## src/rtl/msg_tracker_pkg.sv

```systemverilog
// Shared constants for the multi-channel message framing monitor.
// Channel state encodings and framing error codes used by msg_tracker and msg_chan_fsm.
package msg_tracker_pkg;

    localparam logic [1:0] IDLE = 2'd0;
    localparam logic [1:0] SEND = 2'd1;
    localparam logic [1:0] DROP = 2'd2;

    localparam logic [1:0] ERR_NONE    = 2'b00;
    localparam logic [1:0] ERR_ORPHAN  = 2'b01;
    localparam logic [1:0] ERR_LONG    = 2'b10;
    localparam logic [1:0] ERR_RESTART = 2'b11;

    // Index width that never collapses to zero for a single channel.
    function automatic int idx_width(input int n);
        return (n > 1) ? $clog2(n) : 1;
    endfunction

endpackage

```

## src/rtl/msg_chan_fsm.sv

```systemverilog
// One channel's IDLE/SEND/DROP framing tracker with a beat counter.
// Emits combinational event strobes for the beat it is handed; the top registers them.
module msg_chan_fsm
    import msg_tracker_pkg::*;
#(
    parameter int MAX_LEN = 16,
    parameter int LEN_W   = 5
) (
    input  logic             clock,
    input  logic             reset_n,
    input  logic             beat,
    input  logic             head,
    input  logic             tail,
    output logic             in_send,
    output logic             ev_start,
    output logic             ev_done,
    output logic             ev_err,
    output logic [1:0]       ev_code,
    output logic [LEN_W-1:0] ev_len
);

    logic [1:0]       state_r;
    logic [1:0]       state_nxt_s;
    logic [LEN_W-1:0] cnt_r;
    logic [LEN_W-1:0] cnt_nxt_s;
    logic [LEN_W-1:0] cnt_inc_s;
    logic             send_r;

    // Next-state, counter and event decode for the beat presented this cycle.
    always_comb begin
        state_nxt_s = state_r;
        cnt_nxt_s   = cnt_r;
        ev_start    = 1'b0;
        ev_done     = 1'b0;
        ev_err      = 1'b0;
        ev_code     = ERR_NONE;
        ev_len      = {LEN_W{1'b0}};
        cnt_inc_s   = cnt_r + LEN_W'(1);
        if (beat) begin
            case (state_r)
                IDLE, DROP: begin
                    // A head opens a message from IDLE and from DROP alike.
                    if (head) begin
                        ev_done     = tail;
                        ev_start    = ~tail;
                        ev_len      = tail ? LEN_W'(1) : {LEN_W{1'b0}};
                        state_nxt_s = tail ? IDLE : SEND;
                        cnt_nxt_s   = tail ? {LEN_W{1'b0}} : LEN_W'(1);
                    end else if (state_r == IDLE) begin
                        ev_err  = 1'b1;
                        ev_code = ERR_ORPHAN;
                    end else begin
                        state_nxt_s = tail ? IDLE : DROP;
                    end
                end
                SEND: begin
                    if (head) begin
                        ev_err      = 1'b1;
                        ev_code     = ERR_RESTART;
                        ev_done     = tail;
                        ev_start    = ~tail;
                        ev_len      = tail ? LEN_W'(1) : {LEN_W{1'b0}};
                        state_nxt_s = tail ? IDLE : SEND;
                        cnt_nxt_s   = tail ? {LEN_W{1'b0}} : LEN_W'(1);
                    end else if (tail) begin
                        ev_done     = 1'b1;
                        ev_len      = cnt_inc_s;
                        state_nxt_s = IDLE;
                        cnt_nxt_s   = {LEN_W{1'b0}};
                    end else if (cnt_inc_s == LEN_W'(MAX_LEN)) begin
                        ev_err      = 1'b1;
                        ev_code     = ERR_LONG;
                        state_nxt_s = DROP;
                        cnt_nxt_s   = {LEN_W{1'b0}};
                    end else begin
                        cnt_nxt_s = cnt_inc_s;
                    end
                end
                default: begin
                    state_nxt_s = IDLE;
                    cnt_nxt_s   = {LEN_W{1'b0}};
                end
            endcase
        end else begin
            state_nxt_s = state_r;
        end
    end

    // Channel state, beat counter and registered in-message flag.
    always_ff @(posedge clock or negedge reset_n) begin
        if (!reset_n) begin
            state_r <= IDLE;
            cnt_r   <= {LEN_W{1'b0}};
            send_r  <= 1'b0;
        end else begin
            state_r <= state_nxt_s;
            cnt_r   <= cnt_nxt_s;
            send_r  <= (state_nxt_s == SEND);
        end
    end

    assign in_send = send_r;

endmodule

```

## src/rtl/msg_tracker.sv

```systemverilog
// Multi-channel message framing monitor: one msg_chan_fsm per channel, with the
// single active channel's events registered onto shared pulse/status outputs.
module msg_tracker
    import msg_tracker_pkg::*;
#(
    parameter int NUM_CH  = 4,
    parameter int MAX_LEN = 16,
    localparam int CH_W   = idx_width(NUM_CH),
    localparam int LEN_W  = $clog2(MAX_LEN + 1)
) (
    input  logic              clock,
    input  logic              reset_n,
    input  logic              valid,
    input  logic              head,
    input  logic              tail,
    input  logic [CH_W-1:0]   chan,
    output logic [NUM_CH-1:0] msg_ip,
    output logic              msg_start,
    output logic              msg_done,
    output logic [CH_W-1:0]   done_chan,
    output logic [LEN_W-1:0]  done_len,
    output logic              err,
    output logic [1:0]        err_code
);

    logic [NUM_CH-1:0] beat_s;
    logic [NUM_CH-1:0] in_send_s;
    logic [NUM_CH-1:0] ev_start_s;
    logic [NUM_CH-1:0] ev_done_s;
    logic [NUM_CH-1:0] ev_err_s;
    logic [1:0]        ev_code_s [NUM_CH];
    logic [LEN_W-1:0]  ev_len_s  [NUM_CH];

    logic              sel_start_s;
    logic              sel_done_s;
    logic              sel_err_s;
    logic [1:0]        sel_code_s;
    logic [LEN_W-1:0]  sel_len_s;
    logic [CH_W-1:0]   sel_chan_s;

    logic              msg_start_r;
    logic              msg_done_r;
    logic              err_r;
    logic [1:0]        err_code_r;
    logic [LEN_W-1:0]  done_len_r;
    logic [CH_W-1:0]   done_chan_r;

    // Out-of-range channel numbers never match a gate, so they are ignored outright.
    for (genvar c = 0; c < NUM_CH; c++) begin : g_ch
        assign beat_s[c] = valid && (chan == CH_W'(c));

        msg_chan_fsm #(
            .MAX_LEN (MAX_LEN),
            .LEN_W   (LEN_W)
        ) u_chan (
            .clock    (clock),
            .reset_n  (reset_n),
            .beat     (beat_s[c]),
            .head     (head),
            .tail     (tail),
            .in_send  (in_send_s[c]),
            .ev_start (ev_start_s[c]),
            .ev_done  (ev_done_s[c]),
            .ev_err   (ev_err_s[c]),
            .ev_code  (ev_code_s[c]),
            .ev_len   (ev_len_s[c])
        );
    end

    // OR-merge channel events; at most one channel sees a beat per cycle.
    always_comb begin
        sel_start_s = 1'b0;
        sel_done_s  = 1'b0;
        sel_err_s   = 1'b0;
        sel_code_s  = ERR_NONE;
        sel_len_s   = {LEN_W{1'b0}};
        sel_chan_s  = {CH_W{1'b0}};
        for (int c = 0; c < NUM_CH; c++) begin
            sel_start_s = sel_start_s | ev_start_s[c];
            sel_done_s  = sel_done_s  | ev_done_s[c];
            sel_err_s   = sel_err_s   | ev_err_s[c];
            sel_code_s  = sel_code_s  | ev_code_s[c];
            sel_len_s   = sel_len_s   | ev_len_s[c];
            sel_chan_s  = sel_chan_s  | (beat_s[c] ? CH_W'(c) : {CH_W{1'b0}});
        end
    end

    // Event registers: pulses last one cycle, status fields hold until their next event.
    always_ff @(posedge clock or negedge reset_n) begin
        if (!reset_n) begin
            msg_start_r <= 1'b0;
            msg_done_r  <= 1'b0;
            err_r       <= 1'b0;
            err_code_r  <= ERR_NONE;
            done_len_r  <= {LEN_W{1'b0}};
            done_chan_r <= {CH_W{1'b0}};
        end else begin
            msg_start_r <= sel_start_s;
            msg_done_r  <= sel_done_s;
            err_r       <= sel_err_s;
            if (sel_start_s || sel_done_s || sel_err_s) begin
                done_chan_r <= sel_chan_s;
            end else begin
                done_chan_r <= done_chan_r;
            end
            if (sel_done_s) begin
                done_len_r <= sel_len_s;
            end else begin
                done_len_r <= done_len_r;
            end
            if (sel_err_s) begin
                err_code_r <= sel_code_s;
            end else begin
                err_code_r <= err_code_r;
            end
        end
    end

    assign msg_ip    = in_send_s;
    assign msg_start = msg_start_r;
    assign msg_done  = msg_done_r;
    assign err       = err_r;
    assign err_code  = err_code_r;
    assign done_len  = done_len_r;
    assign done_chan = done_chan_r;

endmodule
```

## config.mk

```make
export PLATFORM = ihp-sg13g2
export DESIGN_NAME = msg_tracker
export DESIGN_NICKNAME = d
export VERILOG_FILES = /design/src/rtl/msg_tracker_pkg.sv /design/src/rtl/msg_chan_fsm.sv /design/src/rtl/msg_tracker.sv
export SDC_FILE = /design/constraint.sdc
export NUM_CORES = 1
export LEC_CHECK = 0
export BUFFER_PORTS_ARGS = -buffer_cell sg13g2_buf_2
export CORE_MARGIN = 20
export CORE_UTILIZATION = 25
export CTS_BUF_LIST = sg13g2_buf_4
export DETAILED_ROUTE_END_ITERATION = 6
export SLEW_MARGIN = 15
export SYNTH_ARGS = -nofsm -noshare
export SYNTH_HDL_FRONTEND = slang
export SYNTH_SLANG_ARGS = --single-unit
```

## constraint.sdc

```tcl
create_clock -name clock -period 1.2 [get_ports clock]
set_input_delay 0.06 -clock clock [delete_from_list [all_inputs] [get_ports clock]]
set_output_delay 0.06 -clock clock [all_outputs]
set_load 0.03 [all_outputs]
```

**Yosys cells after proc, flatten, opt, wreduce, memory -nomap -nowiden**

Cells that the tools add are included.
Widths: inputs -> output; s select.

- Register bits after elaboration: 44
- Logic and storage cells: 231
- Bits of input ports: 7

- Multiplexer cells: 145
- Add/subtract/negate cells: 4
- Bitwise operators: 18
- Reduce and logical (&&, ||, !) cells: 23
- Eq/ne operators: 23

Operators with widths:

| kind | number |
|---|---|
| $mux 5 | 25 |
| $mux 2 | 47 |
| $pmux 5 s2 | 8 |
| $mux 1 | 49 |
| $pmux 2 s2 | 8 |
| $add 5x1->5 const B | 4 |
| $eq 5x5->1 const B | 4 |
| $eq 2x1->1 const B | 9 |
| $pmux 1 s2 | 8 |
| $or 5x5->5 | 3 |
| $eq 2x2->1 const B | 6 |
| $reduce_or 3->1 | 4 |
| $logic_not 2->1 | 5 |
| $or 1x1->1 | 9 |
| $ne 2x2->1 const B | 4 |
| $or 2x2->2 | 4 |
| $reduce_and 2->1 | 4 |
| $reduce_or 2->1 | 4 |
| $logic_and 1x1->1 | 4 |
| $logic_or 1x1->1 | 2 |
| $or 1x2->2 | 1 |
| $not 1->1 | 1 |

**Logic depth before layout (Yosys ltp)**

Gate-level depths: netlist of run 1.

- Word-level depth: 11
- Gate-level depth with buffers: 8
- Gate-level depth less buffers: 6

**Modules after synthesis**

From an unflattened synthesis of run 1, not the netlist that was laid out.

- Cells, all modules: 380
- Area, all modules: 5,401.4 sq um

Modules (own cells, without submodules):

| module | cells an instance | times used | area each (sq um) |
|---|---|---|---|
| msg_chan_fsm at g_ch[1].u_chan ... | 85 | 2 | 1,139.4 |
| msg_chan_fsm at g_ch[0].u_chan | 83 | 1 | 1,104.9 |
| msg_chan_fsm at g_ch[2].u_chan | 76 | 1 | 1,046.9 |
| msg_tracker | 51 | 1 | 970.7 |

**Worst setup path before layout of run 1**

Ideal clock, no wire load.

- Path kind: reg-to-reg
- Start: register g_ch[2].u_chan.cnt_r[0]
- End: register done_chan_r[0] (netlist: done_chan[0])
- Data arrival time: 1,072 ps
- Library setup time: 118 ps
- Required time: 1,082 ps
- Path buffers: 1
- Stages on the path, launching flop included: 8
- Period minus slack after synthesis: 1,190 ps
- Slack: 10 ps
- Path through: dfrbpq_1 -> buf_8 -> nand4_1 -> nor4_1 -> a21o_1 -> a221oi_1 -> nand4_1 -> mux2_1

- Cells in the longest elaborated chain, start to end: 10

RTL lines:

| what | line | source |
|---|---|---|
| from (decl) | msg_chan_fsm.sv:24 | `logic [LEN_W-1:0] cnt_r;` |
| from (signal assigned) | msg_chan_fsm.sv:93 | `cnt_r <= {LEN_W{1'b0}};` |
| from (signal assigned) | msg_chan_fsm.sv:97 | `cnt_r <= cnt_nxt_s;` |
| $add 5x1->5 | msg_chan_fsm.sv:38 | `cnt_inc_s = cnt_r + LEN_W'(1);` |
| $eq 5x5->1 | msg_chan_fsm.sv:70 | `end else if (cnt_inc_s == LEN_W'(MAX_LEN)) begin` |
| $mux 1 | msg_chan_fsm.sv:70 |  |
| $mux 1 | msg_chan_fsm.sv:65 | `end else if (tail) begin` |
| $mux 1 | msg_chan_fsm.sv:57 | `if (head) begin` |
| $pmux 1 s2 | msg_chan_fsm.sv:40 | `case (state_r)` |
| $mux 1 | msg_chan_fsm.sv:39 | `if (beat) begin` |
| $or 1x1->1 (2 in a row) | msg_tracker.sv:81 | `sel_err_s = sel_err_s \| ev_err_s[c];` |
| $logic_or 1x1->1 | msg_tracker.sv:101 | `if (sel_start_s \|\| sel_done_s \|\| sel_err_s) begin` |
| to (signal assigned) | msg_tracker.sv:96 | `done_chan_r <= {CH_W{1'b0}};` |
| to (signal assigned) | msg_tracker.sv:102 | `done_chan_r <= sel_chan_s;` |
| to (signal assigned) | msg_tracker.sv:104 | `done_chan_r <= done_chan_r;` |
| to (decl) | msg_tracker.sv:46 | `logic [CH_W-1:0] done_chan_r;` |

No other way between the ends.
A chain may end at the register's enable or synchronous reset.

**Worst setup path in the final report of run 1**

- Start: register g_ch[3].u_chan.state_r[1]
- End: register done_chan_r[0] (netlist: done_chan[0])

- Cells in the longest elaborated chain, start to end: 7

RTL lines:

| what | line | source |
|---|---|---|
| from (decl) | msg_chan_fsm.sv:22 | `logic [1:0] state_r;` |
| from (signal assigned) | msg_chan_fsm.sv:96 | `state_r <= state_nxt_s;` |
| $eq 2x2->1, or another cell as far along | msg_chan_fsm.sv:40 |  |
| $reduce_or 2->1, or another cell as far along | msg_chan_fsm.sv:40 |  |
| $pmux 1 s2, or another cell as far along | msg_chan_fsm.sv:40 |  |
| $mux 1 or $pmux 1 s2 (tied branches) | msg_chan_fsm.sv:39, msg_chan_fsm.sv:40 |  |
| $or 1x1->1, or another cell as far along | msg_tracker.sv:80 | `sel_done_s = sel_done_s \| ev_done_s[c];` |
| $logic_or 1x1->1 or $or 1x1->1 (tied branches) | msg_tracker.sv:101, msg_tracker.sv:81 |  |
| $logic_or 1x1->1 (*) | msg_tracker.sv:101 |  |

Mark *: on every way between the ends. The rest lies on a longest branch, timed or not.

==> summary.md, run 1 <==
| Metric | Value |
|---|---|
| Main synth FF type | `dfrbpq_1` |
| Reg2reg path depth | `7` |
| Pre-CTS setup slack | `-0.0587 ns` |
| Status | `finished clean` |
| Slew headroom | `between 90% and 100%` |
| Worst Slack Setup Final | `approximately 0.014 ns` |
| Seq/Total Area, Yosys | `43.6%` |
| Largest net degree at the start of global routing | `9` |
| Worst reg2reg path endpoint | `done_chan[0]` |
| Width of the chip | `181 um` |
| TritonCTS clock tree | `built` |
| Crit path to | `done_chan[0]` |
| PwrDens | `653 nW/um^2` |
| Syn Std Cell Area | `4940 sq um` |
| Routed wl Metal3 | `around 4600 um` |
| R2R setup slack | `0.01 ns` |
| Cts bufs inserted | `9` |
| Most common cell in the netlist | `o21ai_1` |
| CP max stage delay | `between 0.2 and 0.25 ns` |
| Routed WL | `roughly 10000 um` |
| Core area | `roughly 19000 sq um` |
| Setup Viol. Count Final | `0` |
| IO Port Bufs | `22` |
| Bufs on Longest Clock Path | `2` |
| Hold Slack | `about 0.072 ns` |
| Wl on Metal2 | `between 5000 and 6000 um` |
| RSZ-0062 raised after global routing | `yes` |
| Crit-path max FO | `5` |
| Vias/cell | `between 6 and 7` |
| Logic pwr share | `between 20% and 30%` |
| Final HPWL DP | `8270 um` |
| Syn. warnings | `1` |
| Syn Nets | `350` |
| Pins over their fanout limit | `0` |
| ANT nets after route | `0` |
| Clk slew on worst S/H paths | `about 0.04 ns` |
| Gp weighted congestion | `0.499` |
| Area contributors post-synth | `dfrbpq_1 44%, o21ai_1 8.3%, nand2_1 6.3%` |
| Finished Core Util | `between 30% and 40%` |
| Number of detailed-route iterations in the first pass | `4` |
| Number of tapcells | `0` |
| H-Tree Depth | `3` |
| Remaining DRCs | `0` |
| Clock tree sinks | `between 40 and 50` |
| Worst Path Arrival | `around 1.3 ns` |
| Yosys top cell by area | `dfrbpq_1` |
| WS Path Type | `reg2reg` |
| Critical Path Sink Type | `flip-flop` |
| Setup Skew | `around 0.0026 ns` |
| Area Growth Syn to Fin | `18.6%` |
| Reg power frac | `about three fifths` |
| Layout cell share with drive strength beyond 1 | `approximately 14%` |
| Critical R2R Launch | `g_ch[3].u_chan.state_r[1]` |
| Vias | `2725` |
| Startpoint Class | `flip-flop` |
| Hold Vio Cnt, Final | `0` |
| Slew @ Worst Pin | `~0.24 ns` |
| Sw Share | `about a quarter` |
| ANT cells | `0` |
| Initial antenna violation count | `0` |
| Power share of the clock group | `about 16%` |
| Leakage power | `~850 nW` |
| Starting Density | `between 20% and 30%` |
| Final min period | `1.19 ns` |
| Die height | `181 um` |
| P_int | `approximately 0.0029 W` |
| Core Rows | `36` |
| Gate Count Post-Synth | `343` |
| Nets@finish | `455` |
| Avg Cell Area, Syn | `between 10 and 15 sq um` |
| Max_cap viols | `0` |
| Net switching power | `0.000943 W` |
| CP cell instances | `nand2b_1 -> nor2_2 -> or4_1 -> a22oi_1 -> nand4_1 -> buf_2 -> mux2_1` |
| Tot Pwr | `between 0.003 and 0.004 W` |
| Hold WC Path Type | `in2async` |
| Vias in the first global route | `~2.7k` |
| Yosys cell types | `29` |
| Final worst-path cycle share | `98.9%` |
| Congestion Overflow GR | `0` |
| Avg WL per Cell | `approximately 23 um` |
| Worst path slowest cell | `dfrbpq_2` |
| Post-synth top cells | `45 x o21ai_1, 44 x dfrbpq_1, 43 x nand2_1, 41 x nor2_1, 18 x a22oi_1` |
| Synthesis-stage register bit count | `44` |
| Root buf cell | `buf_4` |
| CP Launch Point | `g_ch[3].u_chan.state_r[1]` |
| Fmax | `roughly 840 MHz` |
| Final Max Tran Viols | `0` |
| DRT iter0 DRCs | `roughly 140` |
| Routed wl Metal4 | `~440 um` |
| Global-route wire length before repair | `approximately 17000 um` |
| Die area | `32600 sq um` |
| Gr usage total | `4.38%` |
| Top-area cell type share of the netlist area | `between 40% and 50%` |
| I/O pin count | `23` |
| Worst EP required | `1.31 ns` |
| Worst skew pair latency | `roughly 0.23 ns` |
| Max rail drop VDD | `between 15000 and 20000 uV` |
power by group through the flow:
stage	logic, W	clock network, W	registers, W
global route	0.00101	0.000679	0.00233
global placement	0.000883	0	0.00234
detailed placement	0.000892	0	0.00234
CTS	0.000902	0.000627	0.00232
finish	0.000914	0.000597	0.00232
floorplan	0.000513	0	0.00243
final cells by class:
class                   count  area (sq um)
fillers                  1308         13200
multi-input cells         264          2570
flip-flops and latches     44          2170
repair buffers            112           878
clock buffers               9           131
inverters                  17          92.5
clock inverters             4          21.8
cell families after synthesis:
family                    count (synthesis)  share of synthesized area [%]
AOI/OAI and AO/OA                        87                           17.5
muxes                                     4                           1.87
DFF                                      44                           43.6
buffers and inverters                    35                           5.77
and+or+nand+nor                         159                           27.1
xor gates and xnor gates                 14                           4.11
stage by stage:
step           area, sq um  cells   TNS (ns)
2_1_floorplan         4940    343          0
3_3_place_gp          5520    423    -0.0615
3_5_place_dp          5520    423     -0.107
4_1_cts               5720    438  -0.000809
5_1_grt               5860    450    -0.0669
6_report              5860    450          0
per-layer routing:
| layer | track usage (%) | up-vias | part of all wire [%] |
|---|---|---|---|
| Metal1 | - | 1430 | - |
| Metal5 | 0 | - | 0 |
| Metal3 | 7.17 | 67 | 45 |
| Metal2 | 10.7 | 1228 | 51 |
| Metal4 | 0.0547 | 0 | 4.3 |
worst min-delay path by stage:
| stage | to | slack, ns |
|---|---|---|
| final | g_ch[0].u_chan.state_r[1] | 0.07 |
| after global routing | g_ch[0].u_chan.cnt_r[0] | 0.05 |
| after floorplan | done_chan[0] | 0.16 |
| after global placement | err_code[0] | 0.30 |
| after CTS | g_ch[0].u_chan.cnt_r[0] | 0.07 |
| after detailed placement | g_ch[3].u_chan.cnt_r[4] | 0.30 |
sequential cells by signal (all words and copies together) (netlist names):
signal	flops
done_len	5
g_ch.u_chan.state_r	8
err	1
err_code	2
done_chan	2
msg_done	1
g_ch.u_chan.in_send	4
msg_start	1
g_ch.u_chan.cnt_r	20
what timing repair did:
item | 4_1_cts | 5_1_grt
gates resized for setup | 6 | 12
hold buffers | 0 | 0
pin swaps | 4 | 6
setup buffers | 2 | 12
endpoints found under the setup margin | 2 | 14
placed cells by master, fill, tap and decap left out, types with 2 or more instances in the layout:
| cell type | n |
|---|---|
| a21o_1 | 8 |
| a21oi_1 | 13 |
| a221oi_1 | 3 |
| a22oi_1 | 18 |
| and2_1 | 9 |
| buf_1 | 79 |
| buf_2 | 32 |
| buf_4 | 10 |
| dfrbpq_1 | 38 |
| dfrbpq_2 | 6 |
| inv_1 | 21 |
| mux2_1 | 3 |
| nand2_1 | 43 |
| nand2b_1 | 14 |
| nand2b_2 | 3 |
| nand3_1 | 11 |
| nand3b_1 | 2 |
| nand4_1 | 6 |
| nor2_1 | 38 |
| nor2_2 | 3 |
| nor2b_1 | 10 |
| nor3_1 | 6 |
| nor3_2 | 3 |
| nor4_1 | 3 |
| nor4_2 | 3 |
| o21ai_1 | 45 |
| or2_1 | 3 |
| xnor2_1 | 8 |
| xor2_1 | 6 |
worst max-delay path, delay by kind of cell (launching register included):
| family | cells | cell delay (ns) |
|---|---|---|
| AO/OA/AOI/OAI | 1 | 0.11 |
| buffers and inverters | 1 | 0.11 |
| flip-flops | 1 | 0.22 |
| multiplexers | 1 | 0.14 |
| AND/OR/NAND/NOR | 4 | 0.50 |
No activity file was read; power rests on OpenSTA's default activity.
==> run 2, diff against run 1 <==
--- a/config.mk
+++ b/config.mk
@@ -6,9 +6,9 @@
 export NUM_CORES = 1
 export LEC_CHECK = 0
 export BUFFER_PORTS_ARGS = -buffer_cell sg13g2_buf_2
+export CORE_ASPECT_RATIO = 0.6
 export CORE_MARGIN = 20
 export CORE_UTILIZATION = 25
-export CTS_BUF_LIST = sg13g2_buf_4
 export DETAILED_ROUTE_END_ITERATION = 6
 export SLEW_MARGIN = 15
 export SYNTH_ARGS = -nofsm -noshare
==> summary.md, run 2 (synthesis gave the netlist of run 1 again) <==
| Metric | Value |
|---|---|
| Clock tree sinks | `44 (unchanged)` |
| Die area | `33000 sq um (+1.1%)` |
| Worst Path Arrival | `1.29 ns (about the same)` |
| Vias in the first global route | `2883 (+6.1%)` |
| Avg WL per Cell | `24.4 um (+6.9%)` |
| Clk slew on worst S/H paths | `0.03 ns (about the same)` |
| Initial antenna violation count | `0 (unchanged)` |
| CP cell instances | `nand2b_1 -> nor3_2 -> a21o_1 -> a221oi_1 -> nand4_1 -> mux2_1` |
| Starting Density | `25.8% (-0.11 points)` |
| Worst path bufs/invs | `0 (-1)` |
| WS Path Type | `reg2reg` |
| Leakage power | `842 nW (-0.42%)` |
| Reg with most FFs | `g_ch.u_chan.cnt_r` |
| Routed WL | `11200 um (+9.3%)` |
| Core Rows | `28 (-22%)` |
| Max_cap viols | `0 (unchanged)` |
| Worst skew pair latency | `0.18 ns (-0.05 ns)` |
| Width of the chip | `221 um (+23%)` |
| Number of tapcells | `0 (unchanged)` |
| Cts bufs inserted | `9 (unchanged)` |
| Max reg flops | `20 (unchanged)` |
| Gr usage total | `4.53% (+0.15 points)` |
| Critical R2R Launch | `g_ch[0].u_chan.state_r[1]` |
| Reg2reg path depth | `6 (-1)` |
| Gp weighted congestion | `0.503 (+0.84%)` |
| Final Max Tran Viols | `0 (unchanged)` |
| Vias/cell | `6.07 (+0.30%)` |
| Congestion Overflow GR | `0 (unchanged)` |
| Core area | `19200 sq um (+0.42%)` |
| Vias | `2794 (+2.5%)` |
| Remaining DRCs | `0 (unchanged)` |
| H-Tree Depth | `3 (unchanged)` |
| Status | `finished, violations left` |
| Tot Pwr | `0.00422 W (+10%)` |
| Startpoint Class | `flip-flop` |
| Worst EP required | `1.26 ns (-0.05 ns)` |
| Worst path slowest cell | `a221oi_1` |
| RSZ-0062 raised after global routing | `yes` |
| Finished Core Util | `31.5% (+0.81 points)` |
| Largest net degree at the start of global routing | `9 (unchanged)` |
| TritonCTS clock tree | `built` |
| Critical Path Sink Type | `flip-flop` |
| Pins over their fanout limit | `0 (unchanged)` |
| CP max stage delay | `0.23 ns (about the same)` |
| Dpl cells | `442 (+4.5%)` |
| Worst reg2reg path endpoint | `done_chan[0]` |
| Area Growth Syn to Fin | `22.3%` |
| Nets@finish | `465 (+2.2%)` |
| Commonest non-fill, non-tap cells in the layout | `92 x buf_1, 45 x o21ai_1, 40 x nand2_1` |
| Commonest non-fill, non-tap cell in the layout | `buf_1` |
| Post-route setup TNS | `-0.0503 ns (-0.0503 ns)` |
| Final Non-Filler Cells | `460 (+2.2%)` |
| Die height | `149 um (-18%)` |
| DRT iter0 DRCs | `126 (-13%)` |
| Setup Skew | `0.00406 ns (+0.00150 ns)` |
| Root buf cell | `buf_8` |
| ANT nets after route | `0 (unchanged)` |
| Number of detailed-route iterations in the first pass | `4 (unchanged)` |
| Global-route wire length before repair | `16900 um (+1.6%)` |
| CP delay by family, top | `simple AND/OR/NAND/NOR gates` |
| Failing checks | `negative setup slack` |
| Max rail drop VDD | `13600 uV (-18%)` |
| I/O pin count | `23 (unchanged)` |
| PwrDens | `699 nW/um^2 (+7.0%)` |
| Crit-path max FO | `3 (-2)` |
| Hold Vio Cnt, Final | `0 (unchanged)` |
| Final worst-path cycle share | `102% (+3.5 points)` |
| Setup Viol. Count Final | `2 (+2)` |
| Hold WC Path Type | `in2async` |
| ANT cells | `0 (unchanged)` |
| Bufs on Longest Clock Path | `2 (unchanged)` |
| Final min period | `1.23 ns (+0.0420 ns)` |
| Slew headroom | `88.0% (-2.2 points)` |
| Layout cell share with drive strength beyond 1 | `12.6% (-0.95 points)` |
| Slew @ Worst Pin | `0.300 ns (+0.0551 ns)` |
| IO Port Bufs | `22 (unchanged)` |
| Final HPWL DP | `9140 um (+10%)` |
| R2R setup slack | `-0.03 ns (-0.04 ns)` |
| Worst Slack Setup Final | `-0.0283 ns (-0.0420 ns)` |
| Fmax | `814 MHz (-3.4%)` |
run 2: cell count changes in the layout (fill, tap and decap cells not counted), moves of 3 or more:
cell	change
nand2_2	+3
buf_1	+13
nand2_1	-3
buf_4	-10
buf_8	+12
buf_2	-5
run 2: metal layers:
layer   track usage [%]  wire length (um)  up-vias
Metal2             8.30              4700     1299
Metal4                0               164        4
Metal1                -                 -     1445
Metal5                0                24        -
Metal3             9.58              6350       46
run 2: worst max-delay path by stage:
stage,cells past startpoint,startpoint,endpoint,slack [ns]
after floorplan,7,g_ch[2].u_chan.cnt_r[0],done_chan[0],0.01
after global placement,7,chan[0],done_chan[1],-0.05
after detailed placement,7,chan[0],done_chan[0],-0.05
after CTS,6,g_ch[3].u_chan.state_r[1],done_chan[0],0.008
after global routing,6,g_ch[0].u_chan.state_r[1],done_chan[0],-0.06
final,6,g_ch[0].u_chan.state_r[1],done_chan[0],-0.03
run 2: repair_timing:
item	4_1_cts	5_1_grt
resized for setup	7	15
endpoints found under the hold margin	0	0
pin swaps	3	8
setup endpoints to repair	2	10
hold buffers	0	0
setup buffers	1	5
run 2: report_power, final:
| group | internal (W) | switching (W) |
|---|---|---|
| Clock | 0.000560 | 0.000385 |
| Sequential | 0.00225 | 0.0000848 |
| Combinational | 0.000363 | 0.000574 |
| Total | 0.00318 | 0.00104 |
run 2: layout make-up:
type,instances,area (sq um)
clock inverter,4,21.8
clock buffer,9,212
timing repair buffer,122,983
sequential,44,2160
multi-input combinational,264,2570
inverter,17,92.5
fill,1306,13100
run 2: metrics by stage:
step                      area [sq um]  worst slack (ns)  hold slack, ns
after floorplan                   4940            0.0103           0.157
after global placement            5650           -0.0509           0.298
after detailed placement          5650           -0.0540           0.300
after CTS                         5940           0.00839           0.120
after global routing              6040           -0.0554           0.116
final                             6040           -0.0283           0.128
